`src/rtl/apb_cmd_bridge_pkg.sv`:
```
`default_nettype none
// ============================================================================
// Module   : apb_bridge_pkg
// Purpose  : Shared types and constants for the command-to-APB bridge:
//            FSM state encodings, the default timeout read-data pattern and
//            the wait-counter width helper.
// Ports    : none (package)
// Revision : 1.0 - initial release
// ============================================================================
package apb_bridge_pkg;

    // Fixed encodings so that existing debug tooling decoding the raw state
    // bits keeps working.
    localparam logic [1:0] C_ST_IDLE   = 2'd0;
    localparam logic [1:0] C_ST_SETUP  = 2'd1;
    localparam logic [1:0] C_ST_ACCESS = 2'd2;
    localparam logic [1:0] C_ST_RESP   = 2'd3;

    typedef enum logic [1:0] {
        ST_IDLE   = C_ST_IDLE,
        ST_SETUP  = C_ST_SETUP,
        ST_ACCESS = C_ST_ACCESS,
        ST_RESP   = C_ST_RESP
    } apb_state_e;

    // Read data returned when a transfer is aborted by the wait timer.
    localparam logic [31:0] C_ERR_DATA_DEFAULT = 32'hDEADBEEF;

    // Width of a counter able to hold 0..timeout. A disabled timer (0) still
    // gets one bit so no zero-width vectors are ever declared.
    function automatic int cnt_width(input int timeout);
        if (timeout < 1) begin
            return 1;
        end
        return $clog2(timeout + 1);
    endfunction

endpackage : apb_bridge_pkg
`default_nettype wire

```
`src/rtl/apb_cmd_bridge_if.sv`:
```
`default_nettype none
// ============================================================================
// Module   : apb_cmd_bridge_if
// Purpose  : Bundles the command channel, the response channel and the APB3
//            master bus of the bridge.
// Ports    : cmd_valid/cmd_ready/cmd_write/cmd_addr/cmd_wdata - command in
//            rsp_valid/rsp_ready/rsp_rdata/rsp_err            - response out
//            psel/penable/pwrite/paddr/pwdata                 - APB request
//            prdata/pready/pslverr                            - APB return
//            modport master : the bridge itself
//            modport slave  : the environment (command source, response
//                             sink and APB slave)
// Revision : 1.0 - initial release
// ============================================================================
interface apb_cmd_bridge_if #(
    parameter int ADDR_W = 12,
    parameter int DATA_W = 32
);
    // Command channel
    logic              cmd_valid;
    logic              cmd_ready;
    logic              cmd_write;
    logic [ADDR_W-1:0] cmd_addr;
    logic [DATA_W-1:0] cmd_wdata;
    // Response channel
    logic              rsp_valid;
    logic              rsp_ready;
    logic [DATA_W-1:0] rsp_rdata;
    logic              rsp_err;
    // APB3 bus
    logic              psel;
    logic              penable;
    logic              pwrite;
    logic [ADDR_W-1:0] paddr;
    logic [DATA_W-1:0] pwdata;
    logic [DATA_W-1:0] prdata;
    logic              pready;
    logic              pslverr;

    modport master (
        input  cmd_valid, cmd_write, cmd_addr, cmd_wdata,
        input  rsp_ready,
        input  prdata, pready, pslverr,
        output cmd_ready,
        output rsp_valid, rsp_rdata, rsp_err,
        output psel, penable, pwrite, paddr, pwdata
    );

    modport slave (
        output cmd_valid, cmd_write, cmd_addr, cmd_wdata,
        output rsp_ready,
        output prdata, pready, pslverr,
        input  cmd_ready,
        input  rsp_valid, rsp_rdata, rsp_err,
        input  psel, penable, pwrite, paddr, pwdata
    );

endinterface : apb_cmd_bridge_if
`default_nettype wire

```
`src/rtl/apb_cmd_bridge_wait_timer.sv`:
```
`default_nettype none
// ============================================================================
// Module   : apb_wait_timer
// Purpose  : Counts APB ACCESS cycles spent waiting on pready and flags when
//            the configured limit is reached. A limit of 0 never expires.
// Ports    : pclk      in  - clock
//            prstn     in  - asynchronous active-low reset
//            clear_i   in  - synchronous clear (start of a new transfer)
//            en_i      in  - count one wait cycle
//            expired_o out - counter has reached TIMEOUT
// Revision : 1.0 - initial release
// ============================================================================
module apb_wait_timer
    import apb_bridge_pkg::*;
#(
    parameter int TIMEOUT = 16
) (
    input  wire logic pclk,
    input  wire logic prstn,
    input  wire logic clear_i,
    input  wire logic en_i,
    output logic      expired_o
);

    localparam int W = cnt_width(TIMEOUT);

    logic [W-1:0] cnt_q;
    logic [W-1:0] cnt_d;

    // Saturate at the limit so a stalled FSM can never wrap the count.
    always_comb begin
        cnt_d = cnt_q;
        if (clear_i) begin
            cnt_d = '0;
        end else if (en_i && !expired_o) begin
            cnt_d = cnt_q + W'(1);
        end
    end

    always_ff @(posedge pclk or negedge prstn) begin
        if (!prstn) begin
            cnt_q <= '0;
        end else begin
            cnt_q <= cnt_d;
        end
    end

    generate
        if (TIMEOUT != 0) begin : g_timeout_on
            localparam logic [W-1:0] C_LIMIT = W'(TIMEOUT);
            assign expired_o = (cnt_q == C_LIMIT);
        end else begin : g_timeout_off
            assign expired_o = 1'b0;
        end
    endgenerate

endmodule : apb_wait_timer
`default_nettype wire

```
`src/rtl/apb_cmd_bridge.sv`:
```
`default_nettype none
// ============================================================================
// Module   : apb_cmd_bridge
// Purpose  : Command-to-APB3 master bridge. Accepts one register read/write
//            command at a time on a valid/ready channel, runs the APB
//            SETUP/ACCESS sequence, and returns read data and status on a
//            valid/ready response channel. Optional wait-state timeout.
// Ports    : pclk  in  - clock
//            prstn in  - asynchronous active-low reset
//            bus   if  - apb_cmd_bridge_if.master (command, response, APB)
// Revision : 1.0 - initial release
// ============================================================================
module apb_cmd_bridge
    import apb_bridge_pkg::*;
#(
    parameter int                ADDR_W   = 12,
    parameter int                DATA_W   = 32,
    parameter int                TIMEOUT  = 16,
    parameter logic [DATA_W-1:0] ERR_DATA = DATA_W'(C_ERR_DATA_DEFAULT)
) (
    input  wire logic         pclk,
    input  wire logic         prstn,
    apb_cmd_bridge_if.master  bus
);

    apb_state_e        state_q,     state_d;
    logic              cmd_ready_q, cmd_ready_d;
    logic              rsp_valid_q, rsp_valid_d;
    logic [DATA_W-1:0] rsp_rdata_q, rsp_rdata_d;
    logic              rsp_err_q,   rsp_err_d;
    logic              psel_q,      psel_d;
    logic              penable_q,   penable_d;
    logic              pwrite_q,    pwrite_d;
    logic [ADDR_W-1:0] paddr_q,     paddr_d;
    logic [DATA_W-1:0] pwdata_q,    pwdata_d;

    logic w_timer_clr;
    logic w_timer_en;
    logic w_timer_expired;

    apb_wait_timer #(
        .TIMEOUT (TIMEOUT)
    ) u_wait_timer (
        .pclk      (pclk),
        .prstn     (prstn),
        .clear_i   (w_timer_clr),
        .en_i      (w_timer_en),
        .expired_o (w_timer_expired)
    );

    always_comb begin
        state_d     = state_q;
        cmd_ready_d = cmd_ready_q;
        rsp_valid_d = rsp_valid_q;
        rsp_rdata_d = rsp_rdata_q;
        rsp_err_d   = rsp_err_q;
        psel_d      = psel_q;
        penable_d   = penable_q;
        pwrite_d    = pwrite_q;
        paddr_d     = paddr_q;
        pwdata_d    = pwdata_q;
        w_timer_clr = 1'b0;
        w_timer_en  = 1'b0;

        case (state_q)
            ST_IDLE: begin
                if (bus.cmd_valid) begin
                    pwrite_d    = bus.cmd_write;
                    paddr_d     = bus.cmd_addr;
                    pwdata_d    = bus.cmd_wdata;
                    psel_d      = 1'b1;
                    cmd_ready_d = 1'b0;
                    w_timer_clr = 1'b1;
                    state_d     = ST_SETUP;
                end
            end

            ST_SETUP: begin
                penable_d = 1'b1;
                state_d   = ST_ACCESS;
            end

            ST_ACCESS: begin
                // A slave completing in the very cycle the limit is reached
                // still wins over the abort.
                if (bus.pready) begin
                    rsp_rdata_d = pwrite_q ? '0 : bus.prdata;
                    rsp_err_d   = bus.pslverr;
                    psel_d      = 1'b0;
                    penable_d   = 1'b0;
                    rsp_valid_d = 1'b1;
                    state_d     = ST_RESP;
                end else if (w_timer_expired) begin
                    rsp_rdata_d = pwrite_q ? '0 : ERR_DATA;
                    rsp_err_d   = 1'b1;
                    psel_d      = 1'b0;
                    penable_d   = 1'b0;
                    rsp_valid_d = 1'b1;
                    state_d     = ST_RESP;
                end else begin
                    w_timer_en = 1'b1;
                end
            end

            ST_RESP: begin
                if (bus.rsp_ready) begin
                    rsp_valid_d = 1'b0;
                    cmd_ready_d = 1'b1;
                    state_d     = ST_IDLE;
                end
            end

            default: begin
                state_d     = ST_IDLE;
                cmd_ready_d = 1'b1;
                rsp_valid_d = 1'b0;
                psel_d      = 1'b0;
                penable_d   = 1'b0;
            end
        endcase
    end

    always_ff @(posedge pclk or negedge prstn) begin
        if (!prstn) begin
            state_q     <= ST_IDLE;
            cmd_ready_q <= 1'b1;
            rsp_valid_q <= 1'b0;
            rsp_rdata_q <= '0;
            rsp_err_q   <= 1'b0;
            psel_q      <= 1'b0;
            penable_q   <= 1'b0;
            pwrite_q    <= 1'b0;
            paddr_q     <= '0;
            pwdata_q    <= '0;
        end else begin
            state_q     <= state_d;
            cmd_ready_q <= cmd_ready_d;
            rsp_valid_q <= rsp_valid_d;
            rsp_rdata_q <= rsp_rdata_d;
            rsp_err_q   <= rsp_err_d;
            psel_q      <= psel_d;
            penable_q   <= penable_d;
            pwrite_q    <= pwrite_d;
            paddr_q     <= paddr_d;
            pwdata_q    <= pwdata_d;
        end
    end

    assign bus.cmd_ready = cmd_ready_q;
    assign bus.rsp_valid = rsp_valid_q;
    assign bus.rsp_rdata = rsp_rdata_q;
    assign bus.rsp_err   = rsp_err_q;
    assign bus.psel      = psel_q;
    assign bus.penable   = penable_q;
    assign bus.pwrite    = pwrite_q;
    assign bus.paddr     = paddr_q;
    assign bus.pwdata    = pwdata_q;

endmodule : apb_cmd_bridge
`default_nettype wire

```
`src/flat_wrapper.sv`:
```
// flat-port wrapper written by rule: the top's interface ports become plain ports
module apb_cmd_bridge_flat import apb_bridge_pkg::*;
#(
    parameter int                ADDR_W   = 12,
    parameter int                DATA_W   = 32,
    parameter int                TIMEOUT  = 16,
    parameter logic [DATA_W-1:0] ERR_DATA = DATA_W'(C_ERR_DATA_DEFAULT)
)
  (pclk, prstn, bus_cmd_valid, bus_cmd_write, bus_cmd_addr, bus_cmd_wdata, bus_rsp_ready, bus_prdata, bus_pready, bus_pslverr, bus_cmd_ready, bus_rsp_valid, bus_rsp_rdata, bus_rsp_err, bus_psel, bus_penable, bus_pwrite, bus_paddr, bus_pwdata);
  apb_cmd_bridge_if #(.ADDR_W(ADDR_W), .DATA_W(DATA_W)) bus_i ();
  input  wire logic pclk;
  input  wire logic prstn;
  input wire logic [$bits(bus_i.cmd_valid)-1:0] bus_cmd_valid;
  input wire logic [$bits(bus_i.cmd_write)-1:0] bus_cmd_write;
  input wire logic [$bits(bus_i.cmd_addr)-1:0] bus_cmd_addr;
  input wire logic [$bits(bus_i.cmd_wdata)-1:0] bus_cmd_wdata;
  input wire logic [$bits(bus_i.rsp_ready)-1:0] bus_rsp_ready;
  input wire logic [$bits(bus_i.prdata)-1:0] bus_prdata;
  input wire logic [$bits(bus_i.pready)-1:0] bus_pready;
  input wire logic [$bits(bus_i.pslverr)-1:0] bus_pslverr;
  output wire logic [$bits(bus_i.cmd_ready)-1:0] bus_cmd_ready;
  output wire logic [$bits(bus_i.rsp_valid)-1:0] bus_rsp_valid;
  output wire logic [$bits(bus_i.rsp_rdata)-1:0] bus_rsp_rdata;
  output wire logic [$bits(bus_i.rsp_err)-1:0] bus_rsp_err;
  output wire logic [$bits(bus_i.psel)-1:0] bus_psel;
  output wire logic [$bits(bus_i.penable)-1:0] bus_penable;
  output wire logic [$bits(bus_i.pwrite)-1:0] bus_pwrite;
  output wire logic [$bits(bus_i.paddr)-1:0] bus_paddr;
  output wire logic [$bits(bus_i.pwdata)-1:0] bus_pwdata;
  assign bus_i.cmd_valid = bus_cmd_valid;
  assign bus_i.cmd_write = bus_cmd_write;
  assign bus_i.cmd_addr = bus_cmd_addr;
  assign bus_i.cmd_wdata = bus_cmd_wdata;
  assign bus_i.rsp_ready = bus_rsp_ready;
  assign bus_i.prdata = bus_prdata;
  assign bus_i.pready = bus_pready;
  assign bus_i.pslverr = bus_pslverr;
  assign bus_cmd_ready = bus_i.cmd_ready;
  assign bus_rsp_valid = bus_i.rsp_valid;
  assign bus_rsp_rdata = bus_i.rsp_rdata;
  assign bus_rsp_err = bus_i.rsp_err;
  assign bus_psel = bus_i.psel;
  assign bus_penable = bus_i.penable;
  assign bus_pwrite = bus_i.pwrite;
  assign bus_paddr = bus_i.paddr;
  assign bus_pwdata = bus_i.pwdata;
  apb_cmd_bridge #(.ADDR_W(ADDR_W), .DATA_W(DATA_W), .TIMEOUT(TIMEOUT), .ERR_DATA(ERR_DATA)) u_core (.pclk(pclk), .prstn(prstn), .bus(bus_i));
endmodule
```
`config.mk`:
```
export PLATFORM = asap7
export DESIGN_NAME = apb_cmd_bridge_flat
export DESIGN_NICKNAME = d
export VERILOG_FILES = /design/src/rtl/apb_cmd_bridge_pkg.sv /design/src/rtl/apb_cmd_bridge_if.sv /design/src/rtl/apb_cmd_bridge_wait_timer.sv /design/src/rtl/apb_cmd_bridge.sv /design/src/flat_wrapper.sv
export SDC_FILE = /design/constraint.sdc
export NUM_CORES = 1
export LEC_CHECK = 0
export BUFFER_PORTS_ARGS = -buffer_cell BUFx2_ASAP7_75t_R
export CORE_AREA = 1 1 16 8.8
export CORNER = TC
export DETAILED_ROUTE_END_ITERATION = 12
export DIE_AREA = 0 0 17 9.8
export PLACE_DENSITY_LB_ADDON = 0.1
export SLEW_MARGIN = 40
export SYNTH_ARGS = -nofsm -noshare
export SYNTH_HDL_FRONTEND = slang
export SYNTH_SLANG_ARGS = --single-unit
export TNS_END_PERCENT = 10
```
`constraint.sdc`:
```
# times in ps, capacitances in fF
create_clock -name pclk -period 615 [get_ports pclk]
set_input_delay 30.75 -clock pclk [delete_from_list [all_inputs] [get_ports pclk]]
set_output_delay 30.75 -clock pclk [all_outputs]
set_load 2 [all_outputs]
```
Yosys cells after proc, flatten, opt, wreduce, memory -nomap -nowiden
Index checks and enable logic that the tools add are counted.
Widths: inputs -> output; s select.
Word-level totals
  register bits after elaboration: 89
  latch bits: 0
  memory bits (writable): 0
  bits in read-only memories: 0
  input port bits: 83
  output and inout port bits: 82
  logic and storage cells: 64
  memories kept: 0
Cells by class
  add/sub/neg operators: 1
  multipliers: 0
  divide/modulo/power cells: 0
  magnitude comparators: 0
  equality and inequality tests: 7
  shifts and indexed selects: 0
  mux-type cells: 29
  bitwise gates (word level): 0
  reduce and logical (&&, ||, !) cells: 16
Operator list (number)
  $mux 32: 4
  $mux 1: 14
  $reduce_and 3->1: 4
  $reduce_bool 2->1: 6
  $mux 5: 2
  $mux 2: 4
  $pmux 1 s2: 4
  $pmux 2 s4: 1
  $reduce_and 2->1: 3
  $add 5x1->5 const B: 1
  $eq 5x5->1 const B: 1
  $eq 2x2->1 const B: 2
  $ne 2x2->1 const B: 2
  $ne 3x3->1 const B: 1
  $eq 2x1->1 const B: 1
  $logic_not 2->1: 1
  $logic_and 1x1->1: 1
  $logic_not 1->1: 1

Logic depth before layout (Yosys ltp)
Gate-level depths: netlist (run 1).
  depth in word-level cells: 7
  depth in mapped cells: 6
  mapped depth without buffers: 4

Modules after synthesis
Synthesis (run 1) repeated with hierarchy kept, for this count alone.
Unflattened totals
  cells, all modules: 423
  area, all modules: 65.041 um^2
Modules (own cells, without submodules)
  apb_cmd_bridge: times used 1, cells each 397, area an instance 60.915 um^2, sequential area each 31.843 um^2
  apb_wait_timer: times used 1, cells each 26, area an instance 4.126 um^2, sequential area each 1.895 um^2

Worst setup path after synthesis (run 1)
Ideal clock, no wire load.
  kind: register -> register
  start: register u_core.u_wait_timer.cnt_q[2]
  end: register u_core.u_wait_timer.cnt_q[2]
  setup time: 20.5 ps
  arrival time: 207.3 ps
  data required time: 594.5 ps
  path slack: 387.2 ps
  cell stages (with the launch flop): 6
  buffers on the path: 1
  clock period less this slack: 227.8 ps
  path through: DFFASRHQNx1 AND4x1 AO21x2 BUFx6f OA21x2 AO221x2
On the way
  cells in the longest elaborated chain, start to end: 6
  elaborated cells on any way between the ends: 10
  those cells by class: add/sub (1); eq/ne (1); mux (5); reduce/logical (3)
RTL lines
  from (decl): line apb_cmd_bridge_wait_timer.sv:27  | logic [W-1:0] cnt_q;
  from (signal assigned): line apb_cmd_bridge_wait_timer.sv:44  | cnt_q <= cnt_d;
  $eq 5x5->1: line apb_cmd_bridge_wait_timer.sv:51  | assign expired_o = (cnt_q == C_LIMIT);
  $mux 1: line apb_cmd_bridge.sv:93  | end else if (w_timer_expired) begin
  $mux 1: line apb_cmd_bridge.sv:86  | if (bus.pready) begin
  $mux 1: line apb_cmd_bridge.sv:65  | case (state_q)
  $logic_and 1x1->1: line apb_cmd_bridge_wait_timer.sv:35  | end else if (en_i && !expired_o) begin
  $reduce_bool 2->1 (no source line)
Several ways; a longest one is shown, not always the timed one. The select of a mux whose other input is x is not followed.
A chain may end at the register's enable or synchronous reset.

Worst setup path after layout (run 1)
  start: register u_core.u_wait_timer.cnt_q[1]
  end: register u_core.rsp_rdata_q[6] (netlist: u_core.bus.rsp_rdata[6])
On the way
  cells in the longest elaborated chain, start to end: 3
RTL lines
  $eq 5x5->1: line apb_cmd_bridge_wait_timer.sv:51
  $reduce_bool 2->1 (no source line)
  $reduce_and 2->1 (no source line)
  to (signal assigned): line apb_cmd_bridge.sv:139  | rsp_rdata_q <= rsp_rdata_d;
  to (decl): line apb_cmd_bridge.sv:29  | logic [DATA_W-1:0] rsp_rdata_q, rsp_rdata_d;
No other way between the ends.

==> flow_metrics.tcl, run 1 <==
set metrics [dict create \
    place_ws_ps 300 \
    synthTopCellsByCount "DFFASRHQNx1 (89), INVx1 (89), AO21x1 (79)" \
    routed_wirelength_um 1410 \
    dr.pass1.iters 4 \
    yosys_warnings 1 \
    routabilityCongestion 0.541 \
    viasPerCell 6.34 \
    pwr-share-clk 0.118 \
    p_comb_frac 0.500 \
    cts_inserted_buffers 9 \
    ir_worst_vdd_uv 2890 \
    final_layout_size_suffix_gt1_frac 0.447 \
    maxCapViolCount 0 \
    async_flop_share 1.00 \
    clockBufferDepth 2 \
    final_max_slew_viol_count 0 \
    min_period_ps 319 \
    finalCritPeriodShare 0.519 \
    synth.area.top_cells "DFFASRHQNx1 (56%), AO21x1 (11%), AND2x2 (6.6%)" \
    startpoint_type "flip-flop" \
    syn_inst 428 \
    rsz0062_at_grt "no" \
    path_cells "AND4x1 > AO21x2 > NAND2x2 > AO21x1" \
    worst_pin_slew_ps 172 \
    path_class "flip-flop to flip-flop" \
    num_vias 4955 \
    dieArea_um2 167 \
    coreArea_um2 113 \
    synth_cell_types 25 \
    io_pins 165 \
    stdcell_count 781 \
    synthFlopType "DFFASRHQNx1" \
    grt.total_usage 0.101 \
    crit_path_end_kind "flip-flop" \
    io_buffers 164 \
    clk_latency_ps 63 \
    rows 28 \
    power_mw 0.809 \
    path_clk_slew_ps 25 \
    setup_ws_ps 296 \
    die_h_um 9.80 \
    die_width_um 17 \
    start_util 0.537 \
    p_seq_frac 0.382 \
    switchingPower_mw 0.300 \
    clock_skew_ps 4.30 \
    tns_ps 0 \
    setup-violations-final 0 \
    antenna_left 0 \
    drcViolationCount 0 \
    cts-root-buf "BUFx4" \
    max_freq_mhz 3130 \
    syn_area_um2 60.8 \
    drt_iter0_drc 97 \
    htreeDepth 3 \
    switching_share 0.370 \
    dp_hpwl_um 991 \
    relSlewSlack 0.462 \
    fin_nets 804 \
    p_int_mw 0.509 \
    grt_overflow 0 \
    powerDensity_nw_per_um2 9850 \
    dp_cells 716 \
    hold_viol 0 \
    whs_ps 1.87 \
    grt_pass1_vias 4512 \
    synth_top_area_cell "DFFASRHQNx1" \
    slowest_stage "NAND2x2" \
    cpPeakStageDelay_ps 90 \
    p_leak_nw 57.3 \
    grt_max_degree 56 \
    n_antenna_cell 0 \
    worstPathArrival_ps 365 \
    wl_per_cell_um 1.80 \
    grt_pass1_wl_um 2190 \
    yosysSeqAreaShare 0.555 \
    syn2layout_area_growth_pct 35.1 \
    hold_class "input pin to flip-flop" \
    synth_top_area_share 0.555 \
    cp_max_fo 35 \
    cp.required_ps 661 \
    cts_sinks 89 \
    ys_seq_elements 89 \
    syn_area_per_cell_um2 0.142 \
    status "completed" \
    cts_tree "built" \
]
==> layer usage <==
metal  vias up  wire (um)  GRT usage
M7           -          0          0
M6           0          0          0
M5           0         79     0.0375
M4         106        198     0.0455
M3         408        619      0.178
M2        2595        508      0.243
M1        1846          -          -
==> state kept, by name, indices dropped and copies added (netlist names), 2 cells and up <==
register and flops:
u_core.bus.rsp_rdata 32, u_core.bus.paddr 12, u_core.bus.pwdata 32, u_core.u_wait_timer.cnt_q 5, u_core.state_q 2
==> critical path: cells and delay by family (launching register included) <==
kind,cells,cell delay (ps)
and+or+nand+nor,2,118
DFF,1,78
AOI/OAI and AO/OA,2,101
==> logic make-up after synthesis <==
| family | share of synthesized area |
|---|---|
| compound gates | 0.185 |
| buf+inv | 0.107 |
| simple gates | 0.152 |
| flops | 0.555 |
| other cells | 0.000720 |
==> final timing paths <==
path / endpoint / cells after the start / from / slack (ps)
max: u_core.bus.rsp_rdata[6]$_DFFE_PN0P_ / 4 / u_core.u_wait_timer.cnt_q[1]$_DFFE_PN0P_ / 296
min: u_core.bus.pwdata[17]$_DFFE_PN0P_ / 3 / bus_cmd_wdata[17] / 2
max reg2reg: u_core.bus.rsp_rdata[6]$_DFFE_PN0P_ / 4 / u_core.u_wait_timer.cnt_q[1]$_DFFE_PN0P_ / 296
min reg2reg: u_core.bus.rsp_err$_DFFE_PN0P_ / 1 / u_core.bus.rsp_err$_DFFE_PN0P_ / 57
max in group asynchronous: u_core.bus.rsp_rdata[27]$_DFFE_PN0P_ / 7 / prstn / 512
min in group asynchronous: u_core.bus.cmd_ready$_DFFE_PN1P_ / 5 / prstn / 19
==> power groups by stage <==
| stage | clock network, mW | logic [mW] | registers [mW] |
|---|---|---|---|
| after global placement | 0 | 0.382 | 0.319 |
| final | 0.0954 | 0.405 | 0.309 |
| after floorplan | 0 | 0.289 | 0.307 |
| after detailed placement | 0 | 0.397 | 0.315 |
| after CTS | 0.0958 | 0.403 | 0.309 |
| after global routing | 0.100 | 0.424 | 0.313 |
==> cell type report <==
cell class | count | area (um2)
Timing Repair Buffer | 220 | 16.8
Inverter | 91 | 4.01
Clock buffer | 11 | 1.20
Tap cell | 56 | 1.63
Sequential cell | 89 | 33.7
Tie cell | 89 | 3.89
Fill cell | 614 | 31.0
Multi-Input combinational cell | 221 | 20.5
Clock inverter | 4 | 0.335
==> through the flow <==
step,instance area (um2),util
2_1_floorplan,64.6,-
3_3_place_gp,76.0,0.672
6_report,82.1,0.726
5_1_grt,82.1,0.726
4_1_cts,80.7,0.713
3_5_place_dp,76.4,0.676
==> placed cells by master (no fill, tap or decap) <==
cell,instances
OA21x2,28
NAND2x2,1
BUFx3,4
OA211x2,2
TIEHIx1,89
AOI22x1,1
AND2x4,1
BUFx6f,3
BUFx2,212
NOR2x1,5
BUFx10,1
NOR2x2,1
AND3x1,28
INVx1,89
BUFx4,9
INVx5,1
BUFx16f,2
INVx2,2
DFFASRHQNx1,89
OR3x1,3
AOI21x1,2
AND2x2,46
AND4x1,11
AO32x1,1
AO221x2,2
INVx3,2
AO21x1,79
OR2x2,2
AO21x2,4
NAND2x1,4
INVx4,1
==> timing repair <==
action / in CTS / in global routing
setup buffers: 0 / 0
hold buffers: 37 / 11
gates resized for setup: 0 / 0
endpoints found under the hold margin: 66 / 11
No activity file was read; power rests on OpenSTA's default activity.
==> inputs of run 2 (changes only) <==
ABC_AREA = 1   (was not set)
CORE_AREA = 1 1 16.7 9.1   (was 1 1 16 8.8)
DIE_AREA = 0 0 17.7 10.1   (was 0 0 17 9.8)
clock period = 295 ps   (was 615 ps; I/O delays follow)
==> run 2 against run 1 <==
Synthesized area is 3.5% higher; non-clock buffer count grew 147; worst hold slack gained 2.7 ps; synthesized cell count unchanged; setup slack worse by 270 ps; largest power group unchanged; register-to-register slack got worse by 270 ps; die area grew 7.3%; first-iteration DRC count increased by 28%.
==> flow_metrics.tcl, run 2 <==
set metrics [dict create \
    grt.total_usage 0.105 \
    cts_inserted_buffers 9 \
    cts_setup_buffers 0 \
    cts_tree "built" \
    layout_commonest_cell "BUFx2" \
    yosysSeqAreaShare 0.537 \
    die_width_um 17.7 \
    viasPerCell 5.84 \
    ys_seq_elements 89 \
    wl_per_cell_um 1.66 \
    htreeDepth 3 \
    post_dp_cell_area_um2 78.8 \
    clock_skew_ps 3.93 \
    grt_overflow 0 \
    die_h_um 10.1 \
    rows 29 \
    n_antenna_cell 0 \
    synth_top_area_share 0.537 \
    io_buffers 164 \
    p_seq_frac 0.361 \
    coreArea_um2 123 \
    nFillCells 603 \
    cts_hold_buf 150 \
    fin_nets 954 \
    dr.pass1.iters 3 \
    r2r_slack_ps 25 \
    hold_class "input pin to flip-flop" \
    worst_pin_slew_ps 99.5 \
    synth_cell_types 25 \
    yosys_warnings 1 \
    tns_ps 0 \
    path_clk_slew_ps 29 \
    dieArea_um2 179 \
    syn_area_um2 62.9 \
    crit_path_end_kind "flip-flop" \
    synth.area.top_cells "DFFASRHQNx1 (54%), AO21x1 (7.5%), NOR2x1 (6.8%)" \
    clk_latency_ps 65 \
    synth_top_area_cell "DFFASRHQNx1" \
    layout_common_cells "BUFx2 (354), INVx1 (94), DFFASRHQNx1 (89), TIEHIx1 (89), AO21x1 (54)" \
    routed_wirelength_um 1550 \
    max_freq_mhz 3710 \
    syn2layout_area_growth_pct 51.6 \
    min_period_ps 270 \
    rsz0062_at_grt "no" \
    hold_viol 0 \
    switchingPower_mw 0.804 \
    cp_max_fo 36 \
    synthTopCellsByCount "INVx1 (94), DFFASRHQNx1 (89), AO21x1 (54)" \
    ir_worst_vdd_uv 7870 \
    p_leak_nw 65.6 \
    num_vias 5456 \
    synthFlopType "DFFASRHQNx1" \
    grt_pass1_wl_um 2430 \
    drt_iter0_drc 124 \
    cts_sinks 89 \
    antenna_left 0 \
    finalCritPeriodShare 0.915 \
    fin_area_um2 95.3 \
    switching_share 0.401 \
    cts-root-buf "BUFx4" \
    cp.required_ps 354 \
    ctsResizeCount 0 \
    maxCapViolCount 0 \
    worstPathArrival_ps 328 \
    path_class "flip-flop to flip-flop" \
    grt_max_degree 48 \
    io_pins 165 \
    synth_most_common_cell "INVx1" \
    p_int_mw 1.20 \
    final_layout_size_suffix_gt1_frac 0.494 \
    start_util 0.513 \
    clockBufferDepth 2 \
    final_max_slew_viol_count 0 \
    setup-violations-final 0 \
    dp_hpwl_um 949 \
    grt_pass1_vias 5095 \
    startpoint_type "flip-flop" \
    p_comb_frac 0.530 \
    whs_ps 4.61 \
    drcViolationCount 0 \
    status "completed" \
    syn_area_per_cell_um2 0.147 \
    routabilityCongestion 0.547 \
    multi_input_area_um2 22.2 \
    powerDensity_nw_per_um2 21000 \
    relSlewSlack 0.689 \
    pwr-share-clk 0.109 \
    async_flop_share 1.00 \
    register_area_um2 33.7 \
    syn_inst 428 \
]
==> run 2: cell type report <==
cell class	instances	area share
inverters	95	0.0438
tie cells	89	0.0409
clock buffers	10	0.0118
flip-flops and latches	89	0.354
repair buffers	367	0.288
clock inverters	6	0.0104
well taps	58	0.0177
multi-input cells	220	0.233
==> run 2: path summary, 6_finish.rpt <==
path | cells past startpoint | to | start
max | 7 | u_core.bus.rsp_rdata[9]$_DFFE_PN0P_ | u_core.u_wait_timer.cnt_q[0]$_DFFE_PN0P_
min | 5 | u_core.bus.rsp_rdata[19]$_DFFE_PN0P_ | bus_prdata[19]
max reg2reg | 7 | u_core.bus.rsp_rdata[9]$_DFFE_PN0P_ | u_core.u_wait_timer.cnt_q[0]$_DFFE_PN0P_
min reg2reg | 1 | u_core.bus.rsp_rdata[0]$_DFFE_PN0P_ | u_core.bus.rsp_rdata[0]$_DFFE_PN0P_
max in group asynchronous | 7 | u_core.bus.cmd_ready$_DFFE_PN1P_ | prstn
min in group asynchronous | 5 | u_core.u_wait_timer.cnt_q[1]$_DFFE_PN0P_ | prstn
==> run 2: cell families after synthesis <==
logic type	after synthesis	share of synthesized area
buffers and inverters	118	0.109
AOI/OAI and AO/OA	116	0.184
and+or+nand+nor	102	0.164
DFF	89	0.537
xor gates and xnor gates	2	0.00510
other	1	0.000696
==> run 2: per-stage QoR <==
step | util | power [mW] | setup slack [ps] | cells
2_1_floorplan | - | 1.40 | 46.8 | 516
3_3_place_gp | 0.643 | 1.63 | 37.9 | 725
3_5_place_dp | 0.643 | 1.64 | 35.8 | 725
4_1_cts | 0.749 | 1.98 | 32.1 | 891
5_1_grt | 0.777 | 2.08 | 20.7 | 934
6_report | 0.777 | 2.00 | 25.2 | 934
==> run 2: power groups by stage <==
| stage | Clock, mW | Sequential, mW | Combinational, mW |
|---|---|---|---|
| floorplan | 0 | 0.716 | 0.687 |
| global placement | 0 | 0.730 | 0.897 |
| detailed placement | 0 | 0.731 | 0.906 |
| CTS | 0.219 | 0.721 | 1.04 |
| global route | 0.230 | 0.734 | 1.11 |
| finish | 0.218 | 0.724 | 1.06 |
==> run 2: layer usage <==
| layer | GRT usage | wire length [um] | up-vias |
|---|---|---|---|
| M1 | - | - | 2105 |
| M2 | 0.229 | 535 | 2847 |
| M3 | 0.208 | 772 | 407 |
| M4 | 0.0486 | 180 | 97 |
| M5 | 0.0305 | 66 | 0 |
| M6 | 0 | 0 | 0 |
| M7 | 0 | 0 | - |
==> run 2: worst max-delay path, cell delays in order, from the launching register on <==
cell,delay (ps)
DFFASRHQNx1,85
NAND2x2,29
NOR2x1,17
AOI21x1,23
NOR2x2,16
BUFx10,41
NAND2x1,27
OAI21x1,14
==> inputs of run 3 (changes only) <==
--- a/config.mk
+++ b/config.mk
@@ -8,9 +8,10 @@
 export ABC_AREA = 1
 export BUFFER_PORTS_ARGS = -buffer_cell BUFx2_ASAP7_75t_R
-export CORE_AREA = 1 1 16.7 9.1
+export CORE_AREA = 2 2 17.7 10.1
 export CORNER = TC
 export DETAILED_ROUTE_END_ITERATION = 12
-export DIE_AREA = 0 0 17.7 10.1
+export DIE_AREA = 0 0 19.7 12.1
 export PLACE_DENSITY_LB_ADDON = 0.1
+export REMOVE_ABC_BUFFERS = 1
 export SLEW_MARGIN = 40
 export SYNTH_ARGS = -nofsm -noshare
==> constraint.sdc (replaced) <==
# times in ps, capacitances in fF
create_clock -name pclk -period 295 [get_ports pclk]
set_input_delay 59 -clock pclk [delete_from_list [all_inputs] [get_ports pclk]]
set_output_delay 59 -clock pclk [all_outputs]
set_load 2 [all_outputs]
==> run 3 against run 2 <==
The flow now finishes with violations (setup timing); final cell count down 21%; cell area down 15%; combinational power down 13%; non-clock buffer count down 192; count of clock-buffer cells in the layout up 2; register-to-register slack worse by 38 ps; routed wire length down 5.9%.
==> flow_metrics.tcl, run 3 (synthesized netlist as in run 2, its figures left out) <==
set metrics [dict create \
    status "finished, violations left" \
    failed_checks "setup timing" \
    viasPerCell 6.13 \
    setup-violations-final 20 \
    power_mw 1.84 \
    n_antenna_cell 0 \
    fin_nets 762 \
    layout_common_cells "BUFx2 (166), INVx1 (94), DFFASRHQNx1 (89), TIEHIx1 (89), AO21x1 (54)" \
    dr.pass1.iters 3 \
    worstPathArrival_ps 353 \
    crit_path_end_kind "flip-flop" \
    fin_area_um2 80.8 \
    pwr-share-clk 0.107 \
    powerDensity_nw_per_um2 22700 \
    relSlewSlack 0.286 \
    dieArea_um2 238 \
    r2r_start "u_core.state_q[0]$_DFFE_PN0P_" \
    clk_latency_ps 64 \
    io_pins 165 \
    coreArea_um2 122 \
    rows 29 \
    rsz0062_at_grt "no" \
    cp.required_ps 341 \
    ir_worst_vdd_uv 6710 \
    die_h_um 12.1 \
    post_dp_cell_area_um2 79.1 \
    grt_pass1_wl_um 2320 \
    num_vias 4546 \
    startpoint_type "flip-flop" \
    cts_tree "built" \
    syn2layout_area_growth_pct 28.5 \
    wl_per_cell_um 1.97 \
    htreeDepth 3 \
    hold_viol 0 \
    p_int_mw 1.10 \
    clock_skew_ps 4.82 \
    layout_commonest_cell "BUFx2" \
    p_comb_frac 0.503 \
    cts_sinks 89 \
    routabilityCongestion 0.570 \
    routed_wirelength_um 1460 \
    grt_overflow 0 \
    path_class "flip-flop to flip-flop" \
    switchingPower_mw 0.739 \
    setup_ws_ps -12.5 \
    io_buffers 164 \
    dp_hpwl_um 1170 \
    utilization 0.661 \
    min_period_ps 307 \
    start_util 0.514 \
    p_seq_frac 0.390 \
    drcViolationCount 0 \
    final_layout_size_suffix_gt1_frac 0.352 \
    final_max_slew_viol_count 0 \
    path_clk_slew_ps 27 \
    grt.total_usage 0.0751 \
    clockBufferDepth 2 \
    drt_iter0_drc 198 \
    p_leak_nw 52.0 \
    finalCritPeriodShare 1.04 \
    cts_setup_buffers 0 \
    die_width_um 19.7 \
    reg2reg_depth 5 \
    max_freq_mhz 3250 \
    maxCapViolCount 0 \
    worst_pin_slew_ps 228 \
    switching_share 0.402 \
    cp_max_fo 91 \
    grt_max_degree 92 \
    grt_pass1_vias 4298 \
    nFillCells 691 \
    antenna_left 0 \
    worstSetupStartpoint "u_core.state_q[0]$_DFFE_PN0P_" \
    cts_inserted_buffers 9 \
    cts-root-buf "BUFx4" \
    hold_class "input pin to asynchronous set/reset pin" \
    whs_ps 6.29 \
]
## run 3: routing by layer
layer	share of wire	track usage	routed length [um]
M7	0	0	0
M6	0	0	0
M5	0.071	0.0306	104
M4	0.13	0.0407	197
M3	0.42	0.129	617
M2	0.37	0.172	543
## run 3: what timing repair did
| action | CTS | global route |
|---|---|---|
| hold buffers | 1 | 0 |
| endpoints found under the setup margin | 0 | 0 |
| hold endpoints to repair | 17 | 0 |
| gates resized for setup | 0 | 0 |
## run 3: layout make-up
class	instances	area [um2]	share of cell area
Clock buffer	12	1.24	0.0153
Tap cell	58	1.69	0.0209
Sequential cell	89	33.7	0.418
Tie cell	89	3.89	0.0482
Inverter	95	4.17	0.0516
Multi-Input combinational cell	220	22.2	0.275
Clock inverter	4	0.335	0.00415
Timing Repair Buffer	175	13.5	0.167
## run 3: per-stage QoR
step / setup WS, ps / instances / setup TNS [ps]
3_5_place_dp: 31.4 / 725 / 0
3_3_place_gp: 36.2 / 725 / 0
6_report: -12.5 / 742 / -186
4_1_cts: 10.8 / 742 / 0
2_1_floorplan: -212 / 493 / -10641
5_1_grt: 0.177 / 742 / 0
## run 3: power groups by stage
| stage | logic, mW | registers (mW) | clock network (mW) |
|---|---|---|---|
| global route | 0.979 | 0.729 | 0.213 |
| detailed placement | 0.932 | 0.728 | 0 |
| floorplan | 0.640 | 0.732 | 0 |
| finish | 0.923 | 0.716 | 0.197 |
| CTS | 0.935 | 0.718 | 0.202 |
| global placement | 0.920 | 0.725 | 0 |
## run 3: worst paths after layout
check | end | slack (ps)
min in group pclk | u_core.bus.paddr[11]$_DFFE_PN0P_ | 11
min | u_core.bus.rsp_rdata[16]$_DFFE_PN0P_ | 6
max in group asynchronous | u_core.bus.pwdata[8]$_DFFE_PN0P_ | 195
max | u_core.bus.paddr[4]$_DFFE_PN0P_ | -12
min reg2reg | u_core.bus.rsp_rdata[19]$_DFFE_PN0P_ | 55
max reg2reg | u_core.bus.paddr[4]$_DFFE_PN0P_ | -12
## run 3: worst max-delay path, stage by stage, from the launching register on
cell and delay [ps]:
DFFASRHQNx1 79, NAND2x1 25, NOR2x1 26, BUFx24 36
NOR2x1 26, AO21x1 24
